### config.mk
export PLATFORM = ihp-sg13g2
export DESIGN_NAME = gl_fragment_writer_flat
export DESIGN_NICKNAME = d
export VERILOG_FILES = /design/src/rtl/gl_fragment_writer_if.sv /design/src/rtl/gl_fragment_writer.sv /design/src/flat_wrapper.sv
export SDC_FILE = /design/constraint.sdc
export NUM_CORES = 1
export LEC_CHECK = 0
export ABC_AREA = 1
export BUFFER_PORTS_ARGS = -buffer_cell sg13g2_buf_2
export CORE_MARGIN = 20
export CORE_UTILIZATION = 50
export CTS_CLUSTER_SIZE = 7
export DETAILED_ROUTE_END_ITERATION = 10
export HOLD_SLACK_MARGIN = 0.05
export PLACE_DENSITY = 0.69
export SKIP_LAST_GASP = 1
export SYNTH_ARGS = -nofsm -noshare
export SYNTH_HDL_FRONTEND = slang
export SYNTH_SLANG_ARGS = --single-unit
export TNS_END_PERCENT = 5
### constraint.sdc
create_clock -name clk -period 2.2 [get_ports clk]
set_input_delay 0.22 -clock clk [delete_from_list [all_inputs] [get_ports clk]]
set_output_delay 0.22 -clock clk [all_outputs]
set_load 0.005 [all_outputs]
### src/rtl/gl_fragment_writer_if.sv
// Pixel-in / framebuffer-write bundle for gl_fragment_writer.
// master = rasterizer + framebuffer side (drives pixels and ack),
// slave  = fragment writer (drives ready, requests and status).
interface gl_fragment_writer_if #(
  parameter int ADDR_W = 19
);
  // rasterizer -> writer
  logic [31:0]       count_x;
  logic [31:0]       count_y;
  logic              valid_pixel;
  logic [23:0]       color;
  logic              fifo_ready;
  // writer -> framebuffer
  logic              fb_req;
  logic [ADDR_W-1:0] fb_addr;
  logic [23:0]       fb_data;
  logic              fb_ack;
  // status
  logic              idle;
  logic              overflow;

  modport master (
    output count_x, count_y, valid_pixel, color, fb_ack,
    input  fifo_ready, fb_req, fb_addr, fb_data, idle, overflow
  );

  modport slave (
    input  count_x, count_y, valid_pixel, color, fb_ack,
    output fifo_ready, fb_req, fb_addr, fb_data, idle, overflow
  );
endinterface

### src/rtl/gl_fragment_writer.sv
// Fragment sink: buffers rasterizer pixels {addr,color} and drains them as framebuffer writes.
// Latency: pixel pushed at edge N into an empty FIFO is requested in cycle N+1; 1 push + 1 pop per cycle.
// Backpressure: registered fifo_ready drops once occupancy > DEPTH-2; pixels arriving when full are dropped
// and latch overflow. Optional clipping of off-screen pixels is enabled by defining GL_FRAG_CLIP_EN.
module gl_fragment_writer #(
  parameter int DEPTH     = 16,
  parameter int FB_WIDTH  = 640,
  parameter int FB_HEIGHT = 480,
  parameter int ADDR_W    = 19
) (
  input logic clk,
  input logic rst,
  gl_fragment_writer_if.slave px
);

  localparam int PTR_W   = $clog2(DEPTH);
  localparam int ENTRY_W = ADDR_W + 24;

`ifdef GL_FRAG_CLIP_EN
  // Off-screen pixels are discarded before they reach the FIFO.
  localparam bit CLIP_EN = 1'b1;
`else
  // Every valid pixel is stored; off-screen coordinates alias after truncation.
  localparam bit CLIP_EN = 1'b0;
`endif

  // Pointers carry one extra wrap bit so full and empty are distinguishable.
  logic [PTR_W:0]       wr_ptr_q, wr_ptr_d;
  logic [PTR_W:0]       rd_ptr_q, rd_ptr_d;
  logic [ENTRY_W-1:0]   mem_q [DEPTH];
  logic [ENTRY_W-1:0]   mem_d [DEPTH];
  logic                 fifo_ready_q, fifo_ready_d;
  logic                 overflow_q, overflow_d;

  logic [PTR_W-1:0]     wr_idx;
  logic [PTR_W-1:0]     rd_idx;
  logic                 empty;
  logic                 full;
  logic [PTR_W:0]       occ;
  logic [PTR_W:0]       occ_next;
  logic [63:0]          addr_wide;
  logic [ADDR_W-1:0]    push_addr;
  logic                 in_range;
  logic                 discard;
  logic                 pop;
  logic                 push;
  logic [ENTRY_W-1:0]   head;

  assign wr_idx = wr_ptr_q[PTR_W-1:0];
  assign rd_idx = rd_ptr_q[PTR_W-1:0];
  assign empty  = (wr_ptr_q == rd_ptr_q);
  assign full   = (wr_idx == rd_idx) && (wr_ptr_q[PTR_W] != rd_ptr_q[PTR_W]);
  assign occ    = wr_ptr_q - rd_ptr_q;
  assign head   = mem_q[rd_idx];

  // Address and clip decision for the pixel currently on the input.
  always_comb begin
    addr_wide = 64'(px.count_y) * 64'(FB_WIDTH) + 64'(px.count_x);
    push_addr = addr_wide[ADDR_W-1:0];
    in_range  = (px.count_x < 32'(FB_WIDTH)) && (px.count_y < 32'(FB_HEIGHT));
    discard   = CLIP_EN && !in_range;
  end

  // Push/pop qualification; a pop in the same cycle frees a slot for a push into a full FIFO.
  always_comb begin
    pop  = !empty && px.fb_ack;
    push = px.valid_pixel && !discard && (!full || pop);
  end

  // Next pointers, storage, ready and sticky overflow.
  always_comb begin
    wr_ptr_d     = wr_ptr_q;
    rd_ptr_d     = rd_ptr_q;
    mem_d        = mem_q;
    overflow_d   = overflow_q;
    occ_next     = occ;
    if (push) begin
      mem_d[wr_idx] = {push_addr, px.color};
      wr_ptr_d      = wr_ptr_q + 1'b1;
    end
    if (pop) begin
      rd_ptr_d = rd_ptr_q + 1'b1;
    end
    if (push && !pop) begin
      occ_next = occ + 1'b1;
    end else if (pop && !push) begin
      occ_next = occ - 1'b1;
    end
    if (px.valid_pixel && !discard && full && !pop) begin
      overflow_d = 1'b1;
    end
    // Keep one slot spare for the pixel issued in the cycle ready falls.
    fifo_ready_d = (occ_next <= (PTR_W+1)'(DEPTH - 2));
  end

  // Control state: cleared asynchronously so requests drop the moment rst rises.
  always_ff @(posedge clk or posedge rst) begin
    if (rst) begin
      wr_ptr_q     <= '0;
      rd_ptr_q     <= '0;
      fifo_ready_q <= 1'b1;
      overflow_q   <= 1'b0;
    end else begin
      wr_ptr_q     <= wr_ptr_d;
      rd_ptr_q     <= rd_ptr_d;
      fifo_ready_q <= fifo_ready_d;
      overflow_q   <= overflow_d;
    end
  end

  // Entry storage needs no reset: contents are only visible while non-empty.
  always_ff @(posedge clk) begin
    mem_q <= mem_d;
  end

  // Outputs: head entry shown while requesting, zero otherwise.
  always_comb begin
    px.fb_req     = !empty;
    px.fb_addr    = empty ? '0 : head[ENTRY_W-1:24];
    px.fb_data    = empty ? '0 : head[23:0];
    px.fifo_ready = fifo_ready_q;
    px.overflow   = overflow_q;
    px.idle       = empty && !px.valid_pixel;
  end

endmodule

### src/flat_wrapper.sv
// flat-port wrapper written by rule: the top's interface ports become plain ports
module gl_fragment_writer_flat 
#(
  parameter int DEPTH     = 16,
  parameter int FB_WIDTH  = 640,
  parameter int FB_HEIGHT = 480,
  parameter int ADDR_W    = 19
)
  (clk, rst, px_count_x, px_count_y, px_valid_pixel, px_color, px_fb_ack, px_fifo_ready, px_fb_req, px_fb_addr, px_fb_data, px_idle, px_overflow);
  gl_fragment_writer_if #(.ADDR_W(ADDR_W)) px_i ();
  input logic clk;
  input logic rst;
  input wire logic [$bits(px_i.count_x)-1:0] px_count_x;
  input wire logic [$bits(px_i.count_y)-1:0] px_count_y;
  input wire logic [$bits(px_i.valid_pixel)-1:0] px_valid_pixel;
  input wire logic [$bits(px_i.color)-1:0] px_color;
  input wire logic [$bits(px_i.fb_ack)-1:0] px_fb_ack;
  output wire logic [$bits(px_i.fifo_ready)-1:0] px_fifo_ready;
  output wire logic [$bits(px_i.fb_req)-1:0] px_fb_req;
  output wire logic [$bits(px_i.fb_addr)-1:0] px_fb_addr;
  output wire logic [$bits(px_i.fb_data)-1:0] px_fb_data;
  output wire logic [$bits(px_i.idle)-1:0] px_idle;
  output wire logic [$bits(px_i.overflow)-1:0] px_overflow;
  assign px_i.count_x = px_count_x;
  assign px_i.count_y = px_count_y;
  assign px_i.valid_pixel = px_valid_pixel;
  assign px_i.color = px_color;
  assign px_i.fb_ack = px_fb_ack;
  assign px_fifo_ready = px_i.fifo_ready;
  assign px_fb_req = px_i.fb_req;
  assign px_fb_addr = px_i.fb_addr;
  assign px_fb_data = px_i.fb_data;
  assign px_idle = px_i.idle;
  assign px_overflow = px_i.overflow;
  gl_fragment_writer #(.DEPTH(DEPTH), .FB_WIDTH(FB_WIDTH), .FB_HEIGHT(FB_HEIGHT), .ADDR_W(ADDR_W)) u_core (.clk(clk), .rst(rst), .px(px_i));
endmodule
### ihp-sg13g2_excerpts/config.mk
# Some lines of ihp-sg13g2/config.mk
# The design's config.mk overrides what is set with ?=.
export DONT_USE_CELLS += \
sg13g2_lgcp_1 \
sg13g2_sighold \
sg13g2_slgcp_1 \
sg13g2_dfrbp_2
export IO_PLACER_V ?= Metal2
export IO_PLACER_H ?= Metal3
export MIN_ROUTING_LAYER    ?= Metal2
export MAX_ROUTING_LAYER    ?= Metal5
### ihp-sg13g2_excerpts/tech.lef
# Some lines of ihp-sg13g2/lef/sg13g2_tech.lef
LAYER Metal1
  TYPE ROUTING ;
  DIRECTION HORIZONTAL ;
  PITCH 0.42 ;
  WIDTH 0.16 ;
END Metal1
LAYER Metal2
  TYPE ROUTING ;
  DIRECTION VERTICAL ;
  PITCH 0.48 ;
  WIDTH 0.20 ;
END Metal2
LAYER Metal3
  TYPE ROUTING ;
  DIRECTION HORIZONTAL ;
  PITCH 0.42 ;
  WIDTH 0.20 ;
END Metal3
LAYER Metal4
  TYPE ROUTING ;
  DIRECTION VERTICAL ;
  PITCH 0.48 ;
  WIDTH 0.20 ;
END Metal4
LAYER Metal5
  TYPE ROUTING ;
  DIRECTION HORIZONTAL ;
  PITCH 0.42 ;
  WIDTH 0.20 ;
END Metal5
# Some lines of ihp-sg13g2/lef/sg13g2_stdcell.lef
SITE CoreSite
  CLASS CORE ;
  SIZE 0.48 BY 3.78 ;
END CoreSite
### ihp-sg13g2_excerpts/setRC.tcl
# Some lines of ihp-sg13g2/setRC.tcl
# Resistance in kohm and capacitance in pF, per um of wire. Final timing uses extracted values instead.
set_layer_rc -layer Metal2 -resistance 2.53519E-03 -capacitance 1.69121E-04
set_layer_rc -layer Metal3 -resistance 1.54329E-03 -capacitance 1.82832E-04
set_layer_rc -layer Metal4 -resistance 6.31424E-04 -capacitance 1.66454E-04
set_layer_rc -layer Metal5 -resistance 6.84051E-04 -capacitance 8.57431E-05
set_wire_rc -signal -resistance 2.07259E-03 -capacitance 1.73072E-04
set_wire_rc -clock -resistance 2.48603E-03 -capacitance 1.44812E-04
### ihp-sg13g2_excerpts/cells.lib
/* Excerpt of the cell library that the flow read, with its values unchanged. It holds, for a
   selection of cell families, the type with the most total area after synthesis of the first run.
   It also covers part of the worst setup path after layout of the first run. Delay tables are given
   for some arcs of that path, cut to the rows and columns near its slews and loads. Further tables
   are examples, with their first few index points only. Other cells, attributes and tables are
   omitted. */
/* ihp-sg13g2/lib/sg13g2_stdcell_typ_1p20V_25C.lib */
library (sg13g2_stdcell_typ_1p20V_25C) {
  delay_model : table_lookup;
  capacitive_load_unit (1,pf);
  leakage_power_unit : "1pW";
  time_unit : "1ns";
  voltage_unit : "1V";
  nom_temperature : 25;
  nom_voltage : 1.2;
  operating_conditions (sg13g2_stdcell_typ_1p20V_25C) {
    process : 1;
    temperature : 25;
    voltage : 1.2;
  }
  lu_table_template (TIMING_DELAY_7x7ds1) {
    variable_1 : input_net_transition;
    variable_2 : total_output_net_capacitance;
  }
  power_lut_template (passive_POWER_7x1ds1) {
    variable_1 : input_transition_time;
  }
  cell (sg13g2_a21oi_1) {
    area : 9.072;
    cell_leakage_power : 114.477;
    pin (Y) {
      direction : "output";
      function : "!((A1*A2)+B1)";
      max_capacitance : 0.3;
      timing () {
        related_pin : "A2";
        timing_sense : negative_unate;
        timing_type : combinational;
        cell_fall (TIMING_DELAY_7x7ds1) {
          index_1 ("0.0186, 0.0966, 0.174");
          index_2 ("0.001, 0.0234, 0.039");
          values ( \
            "0.0437264, 0.138243, 0.202253", \
            "0.0725252, 0.175583, 0.240124", \
            "0.0914559, 0.207923, 0.275062" \
          );
        }
      }
    }
    pin (A1) {
      direction : "input";
      capacitance : 0.00301392;
    }
    pin (A2) {
      direction : "input";
      capacitance : 0.00304949;
    }
    pin (B1) {
      direction : "input";
      capacitance : 0.00287829;
    }
  }
  cell (sg13g2_buf_2) {
    area : 9.072;
    pin (X) {
      direction : "output";
      function : "A";
      max_capacitance : 0.6;
      timing () {
        related_pin : "A";
        timing_sense : positive_unate;
        timing_type : combinational;
        cell_rise (TIMING_DELAY_7x7ds1) {
          index_1 ("0.174, 0.3294");
          index_2 ("0.001, 0.0468");
          values ( \
            "0.117733, 0.190429", \
            "0.152792, 0.229717" \
          );
        }
      }
    }
    pin (A) {
      direction : "input";
      capacitance : 0.00261926;
    }
  }
  cell (sg13g2_dfrbpq_1) {
    area : 48.9888;
    cell_leakage_power : 510.516;
    pin (Q) {
      direction : "output";
      function : "IQ";
      max_capacitance : 0.3;
    }
    pin (CLK) {
      direction : "input";
      capacitance : 0.00276968;
      internal_power () {
        rise_power (passive_POWER_7x1ds1) {
          index_1 ("0.0186, 0.0966, 0.174");
          values ( \
            "0.0110468, 0.0106605, 0.0106869" \
          );
        }
      }
    }
    pin (D) {
      direction : "input";
      capacitance : 0.00141962;
    }
    pin (RESET_B) {
      direction : "input";
      capacitance : 0.00508666;
    }
    ff (IQ,IQN) {
      clear : "RESET_B'";
      clocked_on : "CLK";
      next_state : "D";
    }
  }
  cell (sg13g2_dfrbpq_2) {
    area : 50.8032;
    pin (Q) {
      direction : "output";
      function : "IQ";
      max_capacitance : 0.6;
      timing () {
        related_pin : "CLK";
        timing_sense : non_unate;
        timing_type : rising_edge;
        cell_fall (TIMING_DELAY_7x7ds1) {
          index_1 ("0.0186, 0.0966, 0.174");
          index_2 ("0.001, 0.0468, 0.078");
          values ( \
            "0.166796, 0.229169, 0.264228", \
            "0.204373, 0.266674, 0.301771", \
            "0.229688, 0.291984, 0.327085" \
          );
        }
      }
    }
    pin (CLK) {
      direction : "input";
      capacitance : 0.00277906;
    }
    pin (D) {
      direction : "input";
      capacitance : 0.00142328;
    }
    pin (RESET_B) {
      direction : "input";
      capacitance : 0.00513072;
    }
    ff (IQ,IQN) {
      clear : "RESET_B'";
      clocked_on : "CLK";
      next_state : "D";
    }
  }
  cell (sg13g2_inv_2) {
    area : 7.2576;
    pin (Y) {
      direction : "output";
      function : "!(A)";
      max_capacitance : 0.6;
      timing () {
        related_pin : "A";
        timing_sense : negative_unate;
        timing_type : combinational;
        cell_rise (TIMING_DELAY_7x7ds1) {
          index_1 ("0.0186, 0.0966, 0.174");
          index_2 ("0.001, 0.0468");
          values ( \
            "0.0178818, 0.0843021", \
            "0.0336635, 0.126716", \
            "0.0413265, 0.160105" \
          );
        }
      }
    }
    pin (A) {
      direction : "input";
      capacitance : 0.00567488;
    }
  }
  cell (sg13g2_nand2_1) {
    area : 7.2576;
    cell_leakage_power : 81.2456;
    pin (Y) {
      direction : "output";
      function : "!(A*B)";
      max_capacitance : 0.3;
    }
    pin (A) {
      direction : "input";
      capacitance : 0.00288593;
    }
    pin (B) {
      direction : "input";
      capacitance : 0.00297812;
    }
  }
  cell (sg13g2_nand3_1) {
    area : 9.072;
    pin (Y) {
      direction : "output";
      function : "!(A*B*C)";
      max_capacitance : 0.3;
      timing () {
        related_pin : "C";
        timing_sense : negative_unate;
        timing_type : combinational;
        cell_rise (TIMING_DELAY_7x7ds1) {
          index_1 ("0.0186, 0.0966");
          index_2 ("0.001, 0.0234");
          values ( \
            "0.0313866, 0.0958941", \
            "0.0617536, 0.139592" \
          );
        }
      }
    }
    pin (A) {
      direction : "input";
      capacitance : 0.00287977;
    }
    pin (B) {
      direction : "input";
      capacitance : 0.00300949;
    }
    pin (C) {
      direction : "input";
      capacitance : 0.00297917;
    }
  }
  cell (sg13g2_nor3_1) {
    area : 9.072;
    pin (Y) {
      direction : "output";
      function : "!(A+B+C)";
      max_capacitance : 0.3;
      timing () {
        related_pin : "B";
        timing_sense : negative_unate;
        timing_type : combinational;
        cell_rise (TIMING_DELAY_7x7ds1) {
          index_1 ("0.0186, 0.0966, 0.174");
          index_2 ("0.001, 0.0234");
          values ( \
            "0.0713288, 0.270165", \
            "0.0964829, 0.298894", \
            "0.112423, 0.325133" \
          );
        }
      }
    }
    pin (A) {
      direction : "input";
      capacitance : 0.00301098;
    }
    pin (B) {
      direction : "input";
      capacitance : 0.00302226;
    }
    pin (C) {
      direction : "input";
      capacitance : 0.00289876;
    }
  }
  cell (sg13g2_o21ai_1) {
    area : 9.072;
    cell_leakage_power : 126.64;
    pin (Y) {
      direction : "output";
      function : "!((A1+A2)*B1)";
      max_capacitance : 0.3;
    }
    pin (A1) {
      direction : "input";
      capacitance : 0.00337155;
    }
    pin (A2) {
      direction : "input";
      capacitance : 0.0033406;
    }
    pin (B1) {
      direction : "input";
      capacitance : 0.00320963;
    }
  }
}
# Use of the excerpt's cells after synthesis of the first run

Cells by type:

| library cell     | count | area (um^2) |
|---|---|---|
| dfrbpq_1         | 700   | 34,292.2 |
| nand2_1          | 624   | 4,528.7 |
| o21ai_1          | 499   | 4,526.9 |
| a21oi_1          | 395   | 3,583.4 |
| nand3_1          | 323   | 2,930.3 |
| buf_2            | 119   | 1,079.6 |
| nor3_1           | 46    | 417.3 |
| inv_2            | 11    | 79.8 |
| other types (21) | 1,053 | 9,832.9 |
| total            | 3,770 | 61,271.1 |

# Worst setup path after layout of the first run, arc by arc

With extracted wires. A load is pins plus wire; the timer also models wire resistance, so a delay can differ from the table's value at that load.

Path type: register to output
Clock arrival at the launching flip-flop: 0.3538 ns

Arc by arc:

| library cell | arc      | transitions  | wire delay to the input (ns) | input slew (ns) | load (pF) | cell delay (ns) | output arrival (ns) |
|---|---|---|---|---|---|---|---|
| dfrbpq_2     | CLK -> Q | rise -> fall | 0.0000                       | 0.0251          | 0.0540    | 0.2394          | 0.5932 |
| inv_2        | A -> Y   | fall -> rise | 0.0010                       | 0.0915          | 0.0312    | 0.0925          | 0.6867 |
| buf_1        | A -> X   | rise -> rise | 0.0004                       | 0.0820          | 0.0346    | 0.1736          | 0.8607 |
| buf_1        | A -> X   | rise -> rise | 0.0009                       | 0.1467          | 0.0536    | 0.2465          | 1.1081 |
| buf_1        | A -> X   | rise -> rise | 0.0022                       | 0.2230          | 0.0508    | 0.2562          | 1.3666 |
| a21oi_1      | B1 -> Y  | rise -> fall | 0.0020                       | 0.2120          | 0.0045    | 0.0762          | 1.4448 |
| nand3_1      | C -> Y   | fall -> rise | 0.0000                       | 0.0665          | 0.0040    | 0.0597          | 1.5044 |
| a21oi_1      | A2 -> Y  | rise -> fall | 0.0000                       | 0.0445          | 0.0044    | 0.0680          | 1.5725 |
| nor3_1       | B -> Y   | fall -> rise | 0.0000                       | 0.0577          | 0.0120    | 0.1824          | 1.7549 |
| buf_2        | A -> X   | rise -> rise | 0.0002                       | 0.1831          | 0.0077    | 0.1305          | 1.8856 |

Arrival: 1.8857 ns
Required time: 1.9800 ns
Slack: 0.0943 ns

==> qor.json, run 1 <==
{
  "powerDensity_mw_per_mm2": 734,
  "synth_top_cell_by_area": "dfrbpq_1",
  "power_dissipated_by_switching_net_loads_mw": 15.0,
  "cts_made_buffers": 117,
  "worst_r2r_startpoint": "u_core.rd_ptr_q[2]",
  "setup_ws_ns": 0.0943,
  "cts_root_buffer": "buf_16",
  "setup_repair_after_global_routing_missed_its_margin": "true",
  "num_tap_cells": 0,
  "detailroute.via_count": 28286,
  "worstPathBufferInverterCount": 5,
  "detailedPlace.worstSlack_ns": -0.0934,
  "drtAntennaViolNets": 0,
  "top_cell_type_s_share_of_synthesized_area": 0.560,
  "critPathMaxStageDelay_ns": 0.26,
  "final.fill_count": 6047,
  "p_leak_nw": 3270,
  "switching_share": 0.270,
  "synth_area_per_cell_um2": 16.3,
  "timing.hold.worst.class": "input pin to register",
  "initial_cell_density_of_the_core": 0.510,
  "power.sequential.fraction": 0.495,
  "crit_chain": "inv_2, buf_1, buf_1, buf_1, a21oi_1, nand3_1, a21oi_1, nor3_1, buf_2",
  "detail_route.drc_violations": 0,
  "routabilityCongestion": 0.493,
  "max_slew_margin": 0.858,
  "failed_checks": "max-fanout violations",
  "fp-row-count": 91,
  "worstReg2RegEnd": "u_core.mem_q[213]",
  "hold_viol_final": 0,
  "clock_insertion_delay_at_the_later_pin_of_the_skew_report_ns": 0.36,
  "timing_worst_slew_pin_value_ns": 0.356,
  "reg2regPathDepth": 13,
  "crit_slowest_cell": "buf_1",
  "reg2reg_slack_ns": 0.13,
  "total_power_mw": 55.6,
  "comb_power_share": 0.280,
  "grt_pass1_wl_um": 200000,
  "hold_depth": 3,
  "worst_setup_path_end_kind": "output port",
  "clk_pin_slew_ns": 0.03,
  "clock_network_power_share": 0.225,
  "grt_start_max_net_pins": 17,
  "synth_cell_type_count": 29,
  "critPathArrivalTime_ns": 1.89,
  "fmaxAchievable_mhz": 475,
  "avgViaCountPerCell": 5.75,
  "number_of_global_route_vias_before_repair": 28654,
  "slew_viol_final": 0,
  "timing.max_cap.violations": 0,
  "crit_path_frequent_cell": "buf_1",
  "die-height_um": 390,
  "synth_ff_type": "dfrbpq_1",
  "worstSetupStartpointType": "register",
  "cell_internal_pwr_mw": 40.6,
  "crit_type": "register to output port",
  "min_period_ns": 2.11,
  "fanout_violations": 1,
  "yosys.cell_count.top_type": "dfrbpq_1",
  "pin_count": 139,
  "diodes": 0,
  "post_syn_area_mm2": 0.0613,
  "synth_warnings": 1,
  "synth.ff_latch_count": 700,
  "dp.final_hpwl_um": 97300,
  "worst_path_dominant_cell_family": "buffers and inverters",
  "netlist_top_cells_count": "dfrbpq_1 (700), nand2_1 (624), o21ai_1 (499)",
  "design.final.nets": 4998,
  "overflow": 0,
  "ir_worst_vdd_v": 0.0311,
  "status": "finished with violations",
  "drt-wirelength-per-cell_um": 26.6,
  "netlist_top_cells_area": "dfrbpq_1 (56%), nand2_1 (7.4%), o21ai_1 (7.4%)",
  "grt_antenna_before_repair": 0,
  "worst_hold_startpoint": "px_color[16]",
  "ys_seq_area_frac": 0.560,
  "clock_tree.buffer_depth": 3,
  "h-tree-depth": 4,
  "worst_clock_skew_on_the_final_layout_ns": 0.00938,
  "route.final.wire_length_um": 131000,
  "critical_path.max_fanout": 8,
  "port-buffer-count": 105,
  "grt.total_usage": 0.110,
  "min_to": "u_core.mem_q[618]",
  "finalSetupViolCount": 0,
  "initialDrtViolationCount": 1388,
  "critical_path.startpoint": "u_core.rd_ptr_q[2]",
  "fin_setup_tns_ns": 0,
  "critical_path_required_ns": 1.98,
  "cts_tree": "built",
  "area_delta_synth_final_pct": 23.7,
  "die_area_mm2": 0.152,
  "final_min_period_over_clock_period": 0.957,
  "first_pass_iters": 5,
  "die-width_um": 390,
  "floorplan.core_area_mm2": 0.120,
  "post_route_cells_drive_above_1_share": 0.110,
  "clock_sink_count": 700,
  "syn_inst": 3770
}
repair_timing:
item | 4_1_cts | 5_1_grt
gates resized for setup | 40 | 67
endpoints found under the setup margin | 68 | 232
setup buffers | 0 | 1
hold buffers | 13 | 0
endpoints found under the hold margin | 20 | 0
routing by layer:
layer,wire (um),share of wire,track usage,up-vias
Metal2,66300,0.51,0.257,12947
Metal4,3660,0.028,0.000740,0
Metal5,0,0,0,-
Metal3,61000,0.47,0.188,564
Metal1,-,-,-,14775
placed cells by master, fill, tap and decap left out:
cell type / instances
nand3_1: 323
buf_16: 130
nand4_1: 1
xnor2_1: 39
dfrbpq_1: 699
a221oi_1: 5
nand3b_1: 3
nand2b_1: 280
a22oi_1: 79
nand2_1: 619
dfrbpq_2: 1
xor2_1: 11
a21o_1: 2
a21oi_1: 393
inv_2: 13
mux2_1: 48
o21ai_1: 499
buf_1: 318
tiehi: 688
inv_1: 102
nor2_2: 7
nor2_1: 207
buf_4: 39
buf_8: 61
nor2b_1: 4
buf_2: 244
a21oi_2: 4
nor3_2: 8
inv_4: 3
nand2_2: 33
nor3_1: 40
dlygate4sd3_1: 13
state kept, by name, indices dropped and copies added, names as in the netlist:
signal	flops
u_core.mem_q	688
u_core.rd_ptr_q	5
u_core.wr_ptr_q	5
u_core.px.fifo_ready	1
u_core.px.overflow	1
how the worst max path moves through the flow:
stage               depth (start not counted)  slack, ns                end
detailed placement                         22      -0.09  u_core.mem_q[601]
CTS                                        11      -0.05     px_fb_data[21]
floorplan                                  22       0.36  u_core.mem_q[386]
finish                                      9       0.09      px_fb_addr[7]
global route                                8       -0.1     px_fb_addr[17]
global placement                           23      -0.02  u_core.mem_q[601]
power by group through the flow:
stage,sequential [mW],clock (mW),combinational [mW]
2_1_floorplan,26.9,0,9.89
3_3_place_gp,27.5,0,14.8
3_5_place_dp,27.6,0,15.2
4_1_cts,27.5,12.6,15.4
5_1_grt,27.9,13.0,17.5
6_report,27.5,12.5,15.6
stage by stage:
stage / hold WS [ns] / std cells / util / area [um^2]
after floorplan: 0.264 / 4457 / - / 66300
after global placement: 0.274 / 4772 / 0.577 / 69400
after detailed placement: 0.275 / 4773 / 0.577 / 69400
after CTS: 0.0512 / 4915 / 0.629 / 75600
after global routing: 0.0581 / 4916 / 0.631 / 75800
final: 0.0899 / 4916 / 0.631 / 75800
final cells by class:
| cell class | count | area (um^2) | share of cell area |
|---|---|---|---|
| sequential | 700 | 34300 | 0.452 |
| multi-input combinational | 2605 | 23200 | 0.306 |
| timing repair buffer | 676 | 6780 | 0.0895 |
| clock buffer | 129 | 5850 | 0.0772 |
| tie | 688 | 4990 | 0.0659 |
| inverter | 118 | 682 | 0.00900 |
worst register-to-register path, delay by kind of cell, from the launching register on:
kind	cells	stage delay, ns
AOI/OAI and AO/OA	1	0.07
buffers and inverters	3	0.56
DFF	1	0.25
and+or+nand+nor	9	1.07
logic make-up after synthesis:
| family | share of synthesized area |
|---|---|
| AOI/OAI and AO/OA | 0.148 |
| xor gates and xnor gates | 0.0118 |
| other | 0.000118 |
| DFF | 0.560 |
| buffers and inverters | 0.0632 |
| and+or+nand+nor | 0.202 |
| muxes | 0.0142 |
(Power assumes the default switching activity.)
==> run 2: changes to the inputs <==
--- a/config.mk
+++ b/config.mk
@@ -7,6 +7,7 @@
 export LEC_CHECK = 0
 export ABC_AREA = 1
 export BUFFER_PORTS_ARGS = -buffer_cell sg13g2_buf_2
+export CORE_ASPECT_RATIO = 1.5
 export CORE_MARGIN = 20
 export CORE_UTILIZATION = 50
 export CTS_CLUSTER_SIZE = 7
==> run 2 against run 1 <==
The run still ends with max-fanout violations unresolved. Hold slack better by 0.038 ns. Critical path depth increased by 6. Design area is 0.84% lower. Worst setup slack got worse by 0.045 ns. Clock skew shrank 0.0021 ns. Utilization down 0.90 points. Register-to-register slack worse by 0.08 ns. Sequential power barely moved. Flip-flop and latch count unchanged. Clock-buffer cell count unchanged. Critical path type is now register to register. Highest routed layer is now Metal5.
==> qor.json, run 2 (synthesized netlist as in run 1, its figures left out) <==
{
  "status": "finished with violations",
  "failed_checks": "max-fanout violations",
  "timing.hold.worst.class": "input pin to register",
  "timing.max_cap.violations": 0,
  "timing_worst_slew_pin_value_ns": 0.522,
  "post_route_cells_drive_above_1_share": 0.0982,
  "die_area_mm2": 0.153,
  "finalSetupViolCount": 0,
  "clk_pin_slew_ns": 0.02,
  "cts_tree": "built",
  "routabilityCongestion": 0.495,
  "initialDrtViolationCount": 1403,
  "worst_r2r_startpoint": "u_core.wr_ptr_q[2]",
  "reg2regPathDepth": 15,
  "fp-row-count": 112,
  "cts_made_buffers": 117,
  "hold_viol_final": 0,
  "place.detailed.instances": 4753,
  "grt_start_max_net_pins": 17,
  "final_min_period_over_clock_period": 0.978,
  "design.final.nets": 4979,
  "layout_common_cells": "dfrbpq_1 (700), tiehi (688), nand2_1 (622)",
  "worstReg2RegEnd": "u_core.mem_q[10]",
  "port-buffer-count": 105,
  "crit_path_frequent_cell": "nor2_1",
  "grt.total_usage": 0.109,
  "overflow": 0,
  "critPathMaxStageDelay_ns": 0.23,
  "critical_path.max_fanout": 8,
  "area_delta_synth_final_pct": 22.7,
  "layout_commonest_cell": "dfrbpq_1",
  "setup_repair_after_global_routing_missed_its_margin": "true",
  "detailedPlace.worstSlack_ns": 0.0299,
  "dp.final_hpwl_um": 96200,
  "worst_clock_skew_on_the_final_layout_ns": 0.00731,
  "ir_worst_vdd_v": 0.0133,
  "setup_ws_ns": 0.0488,
  "fanout_violations": 1,
  "reg2reg_slack_ns": 0.05,
  "initial_cell_density_of_the_core": 0.507,
  "floorplan.core_area_mm2": 0.121,
  "powerDensity_mw_per_mm2": 735,
  "slew_viol_final": 0,
  "min_period_ns": 2.15,
  "hold_depth": 3,
  "worstSetupStartpointType": "register",
  "cts_root_buffer": "buf_16",
  "drtAntennaViolNets": 0,
  "drt-wirelength-per-cell_um": 26.3,
  "detail_route.drc_violations": 0,
  "hold_slack_ns": 0.128,
  "largest_register_ff_count": 688,
  "max_slew_margin": 0.792,
  "grt_pass1_wl_um": 197000,
  "detailroute.via_count": 28365,
  "critPathArrivalTime_ns": 2.37,
  "clock_tree.buffer_depth": 3,
  "crit_chain": "inv_1, nor2_1, nor2_1, nand2_1, nor2_1, nand3b_1, nand2_2, nor3_2, nand2_2, nor2_1, buf_1, buf_1, buf_1, nor2_1, a21oi_1",
  "worst_setup_path_end_kind": "register",
  "die-height_um": 469,
  "die-width_um": 326,
  "first_pass_iters": 5,
  "clock_insertion_delay_at_the_later_pin_of_the_skew_report_ns": 0.35,
  "crit_slowest_cell": "dfrbpq_1",
  "avgViaCountPerCell": 5.79,
  "pin_count": 139,
  "fmaxAchievable_mhz": 465,
  "number_of_global_route_vias_before_repair": 28321,
  "diodes": 0,
  "clock_sink_count": 700,
  "final_cell_count_no_fill": 4897,
  "top_register": "u_core.mem_q",
  "h-tree-depth": 4,
  "crit_type": "register to register",
  "worst_hold_startpoint": "px_color[1]",
  "grt_antenna_before_repair": 1,
  "reg.largest.list": "u_core.mem_q x688, u_core.rd_ptr_q x5, u_core.wr_ptr_q x5",
  "min_to": "u_core.mem_q[259]",
  "num_tap_cells": 0,
  "p_leak_nw": 3320,
  "route.final.wire_length_um": 129000,
  "critical_path_required_ns": 2.42
}
==> run 2: cell types whose count changed in the layout (fill, tap and decap cells not counted), sizes merged <==
cell,before,now
buf,792,772
dlygate4sd3,13,14
==> run 2: worst max-delay path: cells and delay by family, from the launching register on <==
| family | cells | cell delay [ns] |
|---|---|---|
| AO/OA/AOI/OAI | 1 | 0.07 |
| AND/OR/NAND/NOR | 10 | 1.09 |
| flip-flops | 1 | 0.23 |
| buffers and inverters | 4 | 0.63 |
==> run 2: layout make-up <==
class	instances	area (um^2)
repair buffers	657	6210
flip-flops and latches	700	34300
multi-input cells	2605	23100
fillers	6270	45800
clock buffers	129	5850
inverters	118	670
tie cells	688	4990
==> run 2: timing repair <==
action / CTS / global route
setup buffers: 0 / 1
resized for setup: 16 / 42
hold buffers: 14 / 0
hold endpoints to repair: 26 / 0
setup endpoints to repair: 41 / 126
==> run 2: worst max-delay path by stage <==
stage,start,end,slack [ns],cells past startpoint
5_1_grt,u_core.rd_ptr_q[0],px_fb_addr[4],-0.1,12
4_1_cts,u_core.rd_ptr_q[0],px_fb_data[6],-0.06,12
3_5_place_dp,px_count_y[3],u_core.mem_q[558],0.03,21
2_1_floorplan,px_count_y[4],u_core.mem_q[386],0.36,22
3_3_place_gp,px_count_y[3],u_core.mem_q[386],0.03,21
6_report,u_core.wr_ptr_q[2],u_core.mem_q[10],0.05,15
==> run 2: through the flow <==
step           instance area [um^2]  setup TNS (ns)   util  total power, mW
2_1_floorplan                 66300               0      -             36.8
3_3_place_gp                  68900               0  0.570             42.1
3_5_place_dp                  68900               0  0.570             42.6
4_1_cts                       75000          -0.834  0.621             55.2
5_1_grt                       75200           -3.92  0.622             58.0
6_report                      75200               0  0.622             55.2
==> run 2: power by group <==
group	internal [mW]	switching (mW)
logic	6.32	8.91
registers	25.5	1.96
clock network	8.49	4.03
total	40.3	14.9
==> run 2: routing by layer <==
metal	track usage	vias to the layer above	wire, um
Metal5	0	-	13
Metal4	0.00140	4	4100
Metal1	-	14731	-
Metal2	0.276	13019	70300
Metal3	0.167	611	54600
==> run 3: changes to the inputs <==
--- a/config.mk
+++ b/config.mk
@@ -9,11 +9,11 @@
 export BUFFER_PORTS_ARGS = -buffer_cell sg13g2_buf_2
 export CORE_ASPECT_RATIO = 1.5
 export CORE_MARGIN = 20
-export CORE_UTILIZATION = 50
+export CORE_UTILIZATION = 55
 export CTS_CLUSTER_SIZE = 7
 export DETAILED_ROUTE_END_ITERATION = 10
 export HOLD_SLACK_MARGIN = 0.05
-export PLACE_DENSITY = 0.69
+export PLACE_DENSITY = 0.75
 export SKIP_LAST_GASP = 1
 export SYNTH_ARGS = -nofsm -noshare
 export SYNTH_HDL_FRONTEND = slang
==> run 3 against run 2 <==
Largest power group unchanged. Total power about the same. First-iteration DRC count increased by 21%. Clock skew decreased by 0.0019 ns. Fmax increased by 3.5%. The run still ends with max-fanout violations unresolved. Non-clock buffer count decreased by 2. Highest routed layer unchanged. Register-to-register slack improved by 0.07 ns.
==> qor.json, run 3 (synthesized netlist as in run 1, its figures left out) <==
{
  "first_pass_iters": 5,
  "initial_cell_density_of_the_core": 0.557,
  "drt-wirelength-per-cell_um": 26.4,
  "detail_route.drc_violations": 0,
  "port-buffer-count": 105,
  "detailedPlace.worstSlack_ns": -0.0000813,
  "p_leak_nw": 2670,
  "crit_type": "register to output port",
  "final_min_period_over_clock_period": 0.945,
  "dp.final_hpwl_um": 95500,
  "clock_sink_count": 700,
  "area_delta_synth_final_pct": 22.4,
  "clock_insertion_delay_at_the_later_pin_of_the_skew_report_ns": 0.34,
  "powerDensity_mw_per_mm2": 737,
  "fmaxAchievable_mhz": 481,
  "seqCellArea_mm2": 0.0343,
  "grt_pass1_wl_um": 196000,
  "timing.hold.worst.class": "input pin to register",
  "clock_tree.buffer_depth": 3,
  "layout_common_cells": "dfrbpq_1 (696), tiehi (688), nand2_1 (623)",
  "finalSetupViolCount": 0,
  "avgViaCountPerCell": 5.92,
  "die-width_um": 313,
  "overflow": 0,
  "setup_repair_after_global_routing_missed_its_margin": "true",
  "worstSetupStartpointType": "register",
  "worstPathBufferInverterCount": 6,
  "grt_antenna_before_repair": 0,
  "fp-row-count": 107,
  "timing.max_cap.violations": 0,
  "slew_viol_final": 0,
  "critical_path.max_fanout": 8,
  "number_of_global_route_vias_before_repair": 28259,
  "die-height_um": 449,
  "grt_start_max_net_pins": 17,
  "max_slew_margin": 0.830,
  "floorplan.core_area_mm2": 0.110,
  "worst_clock_skew_on_the_final_layout_ns": 0.00545,
  "final.fill_count": 5302,
  "grt.total_usage": 0.117,
  "multi_input_comb_area_mm2": 0.0232,
  "diodes": 0,
  "worst_setup_path_end_kind": "output port",
  "worst_path_dominant_cell_family": "buffers and inverters",
  "timing_worst_slew_pin_value_ns": 0.425,
  "total_power_mw": 55.2,
  "critical_path_required_ns": 1.98,
  "reg.largest.list": "u_core.mem_q x688, u_core.rd_ptr_q x5, u_core.wr_ptr_q x5",
  "min_period_ns": 2.08,
  "design.final.nets": 4977,
  "largest_register_ff_count": 688,
  "post_route_cells_drive_above_1_share": 0.0952,
  "clk_pin_slew_ns": 0.02,
  "hold_viol_final": 0,
  "setup_ws_ns": 0.121,
  "drtAntennaViolNets": 0,
  "cts_made_buffers": 117,
  "h-tree-depth": 4,
  "critPathArrivalTime_ns": 1.86,
  "top_register": "u_core.mem_q",
  "crit_chain": "buf_8, nor2_1, buf_4, buf_8, buf_1, buf_1, a22oi_1, nand3_1, nand3_1, a21oi_1, buf_2",
  "pin_count": 139,
  "detailroute.via_count": 28991,
  "status": "finished with violations",
  "num_tap_cells": 0,
  "cts_root_buffer": "buf_16",
  "routabilityCongestion": 0.498,
  "route.final.wire_length_um": 129000,
  "crit_slowest_cell": "dfrbpq_2",
  "cts_tree": "built",
  "initialDrtViolationCount": 1699,
  "layout_commonest_cell": "dfrbpq_1",
  "failed_checks": "max-fanout violations",
  "hold_slack_ns": 0.107,
  "ir_worst_vdd_v": 0.0344,
  "fanout_violations": 1,
  "critPathMaxStageDelay_ns": 0.21,
  "die_area_mm2": 0.140
}
## run 3: cell types whose count changed in the layout (fill, tap and decap cells not counted), sizes merged
cell	change
buf	+2
dlygate4sd3	-4
## run 3: path summary, 6_finish.rpt
kind	start	endpoint	slack, ns	cells past startpoint
max in group asynchronous	rst	u_core.wr_ptr_q[0]	1.62	3
worst min register to register	u_core.mem_q[621]	u_core.mem_q[621]	0.28	2
worst max register to register	u_core.wr_ptr_q[3]	u_core.mem_q[10]	0.12	15
min in group asynchronous	rst	u_core.wr_ptr_q[3]	0.26	2
worst max-delay path	u_core.rd_ptr_q[0]	px_fb_addr[0]	0.12	11
worst min-delay path	px_count_x[6]	u_core.mem_q[245]	0.11	3
## run 3: layout make-up
type | instances | area share
tie cells | 688 | 0.0666
multi-input cells | 2605 | 0.309
inverters | 118 | 0.00886
repair buffers | 655 | 0.0803
flip-flops and latches | 700 | 0.457
clock buffers | 129 | 0.0780
## run 3: per-stage QoR
| step | setup TNS (ns) | area, um^2 | cells | util |
|---|---|---|---|---|
| after floorplan | 0 | 66300 | 4457 | - |
| after global placement | 0 | 68700 | 4753 | 0.624 |
| after detailed placement | -0.0000813 | 68700 | 4753 | 0.624 |
| after CTS | -1.26 | 74800 | 4892 | 0.680 |
| after global routing | -0.431 | 75000 | 4895 | 0.681 |
| final | 0 | 75000 | 4895 | 0.681 |
## run 3: what timing repair did
action	CTS	global route
gates resized for setup	20	48
setup buffers	0	3
hold buffers	10	0
pin swaps	0	2
endpoints found under the setup margin	38	139
hold endpoints to repair	13	0
## run 3: layer usage
layer   track usage  up-vias  routed length (um)
Metal5            0        -                  82
Metal4      0.00370        8                6420
Metal3        0.176      913               53600
Metal2        0.302    13337               68900
Metal1            -    14733                   -
## run 3: power by group
| group | switching (mW) | total (mW) | internal, mW |
|---|---|---|---|
| sequential | 2.05 | 27.6 | 25.5 |
| combinational | 8.93 | 15.2 | 6.25 |
| clock | 3.98 | 12.5 | 8.49 |
| total | 15.0 | 55.2 | 40.3 |
## run 3: worst min-delay path: stages
cell	delay, ns
buf_2	0.06
inv_1	0.06
o21ai_1	0.07
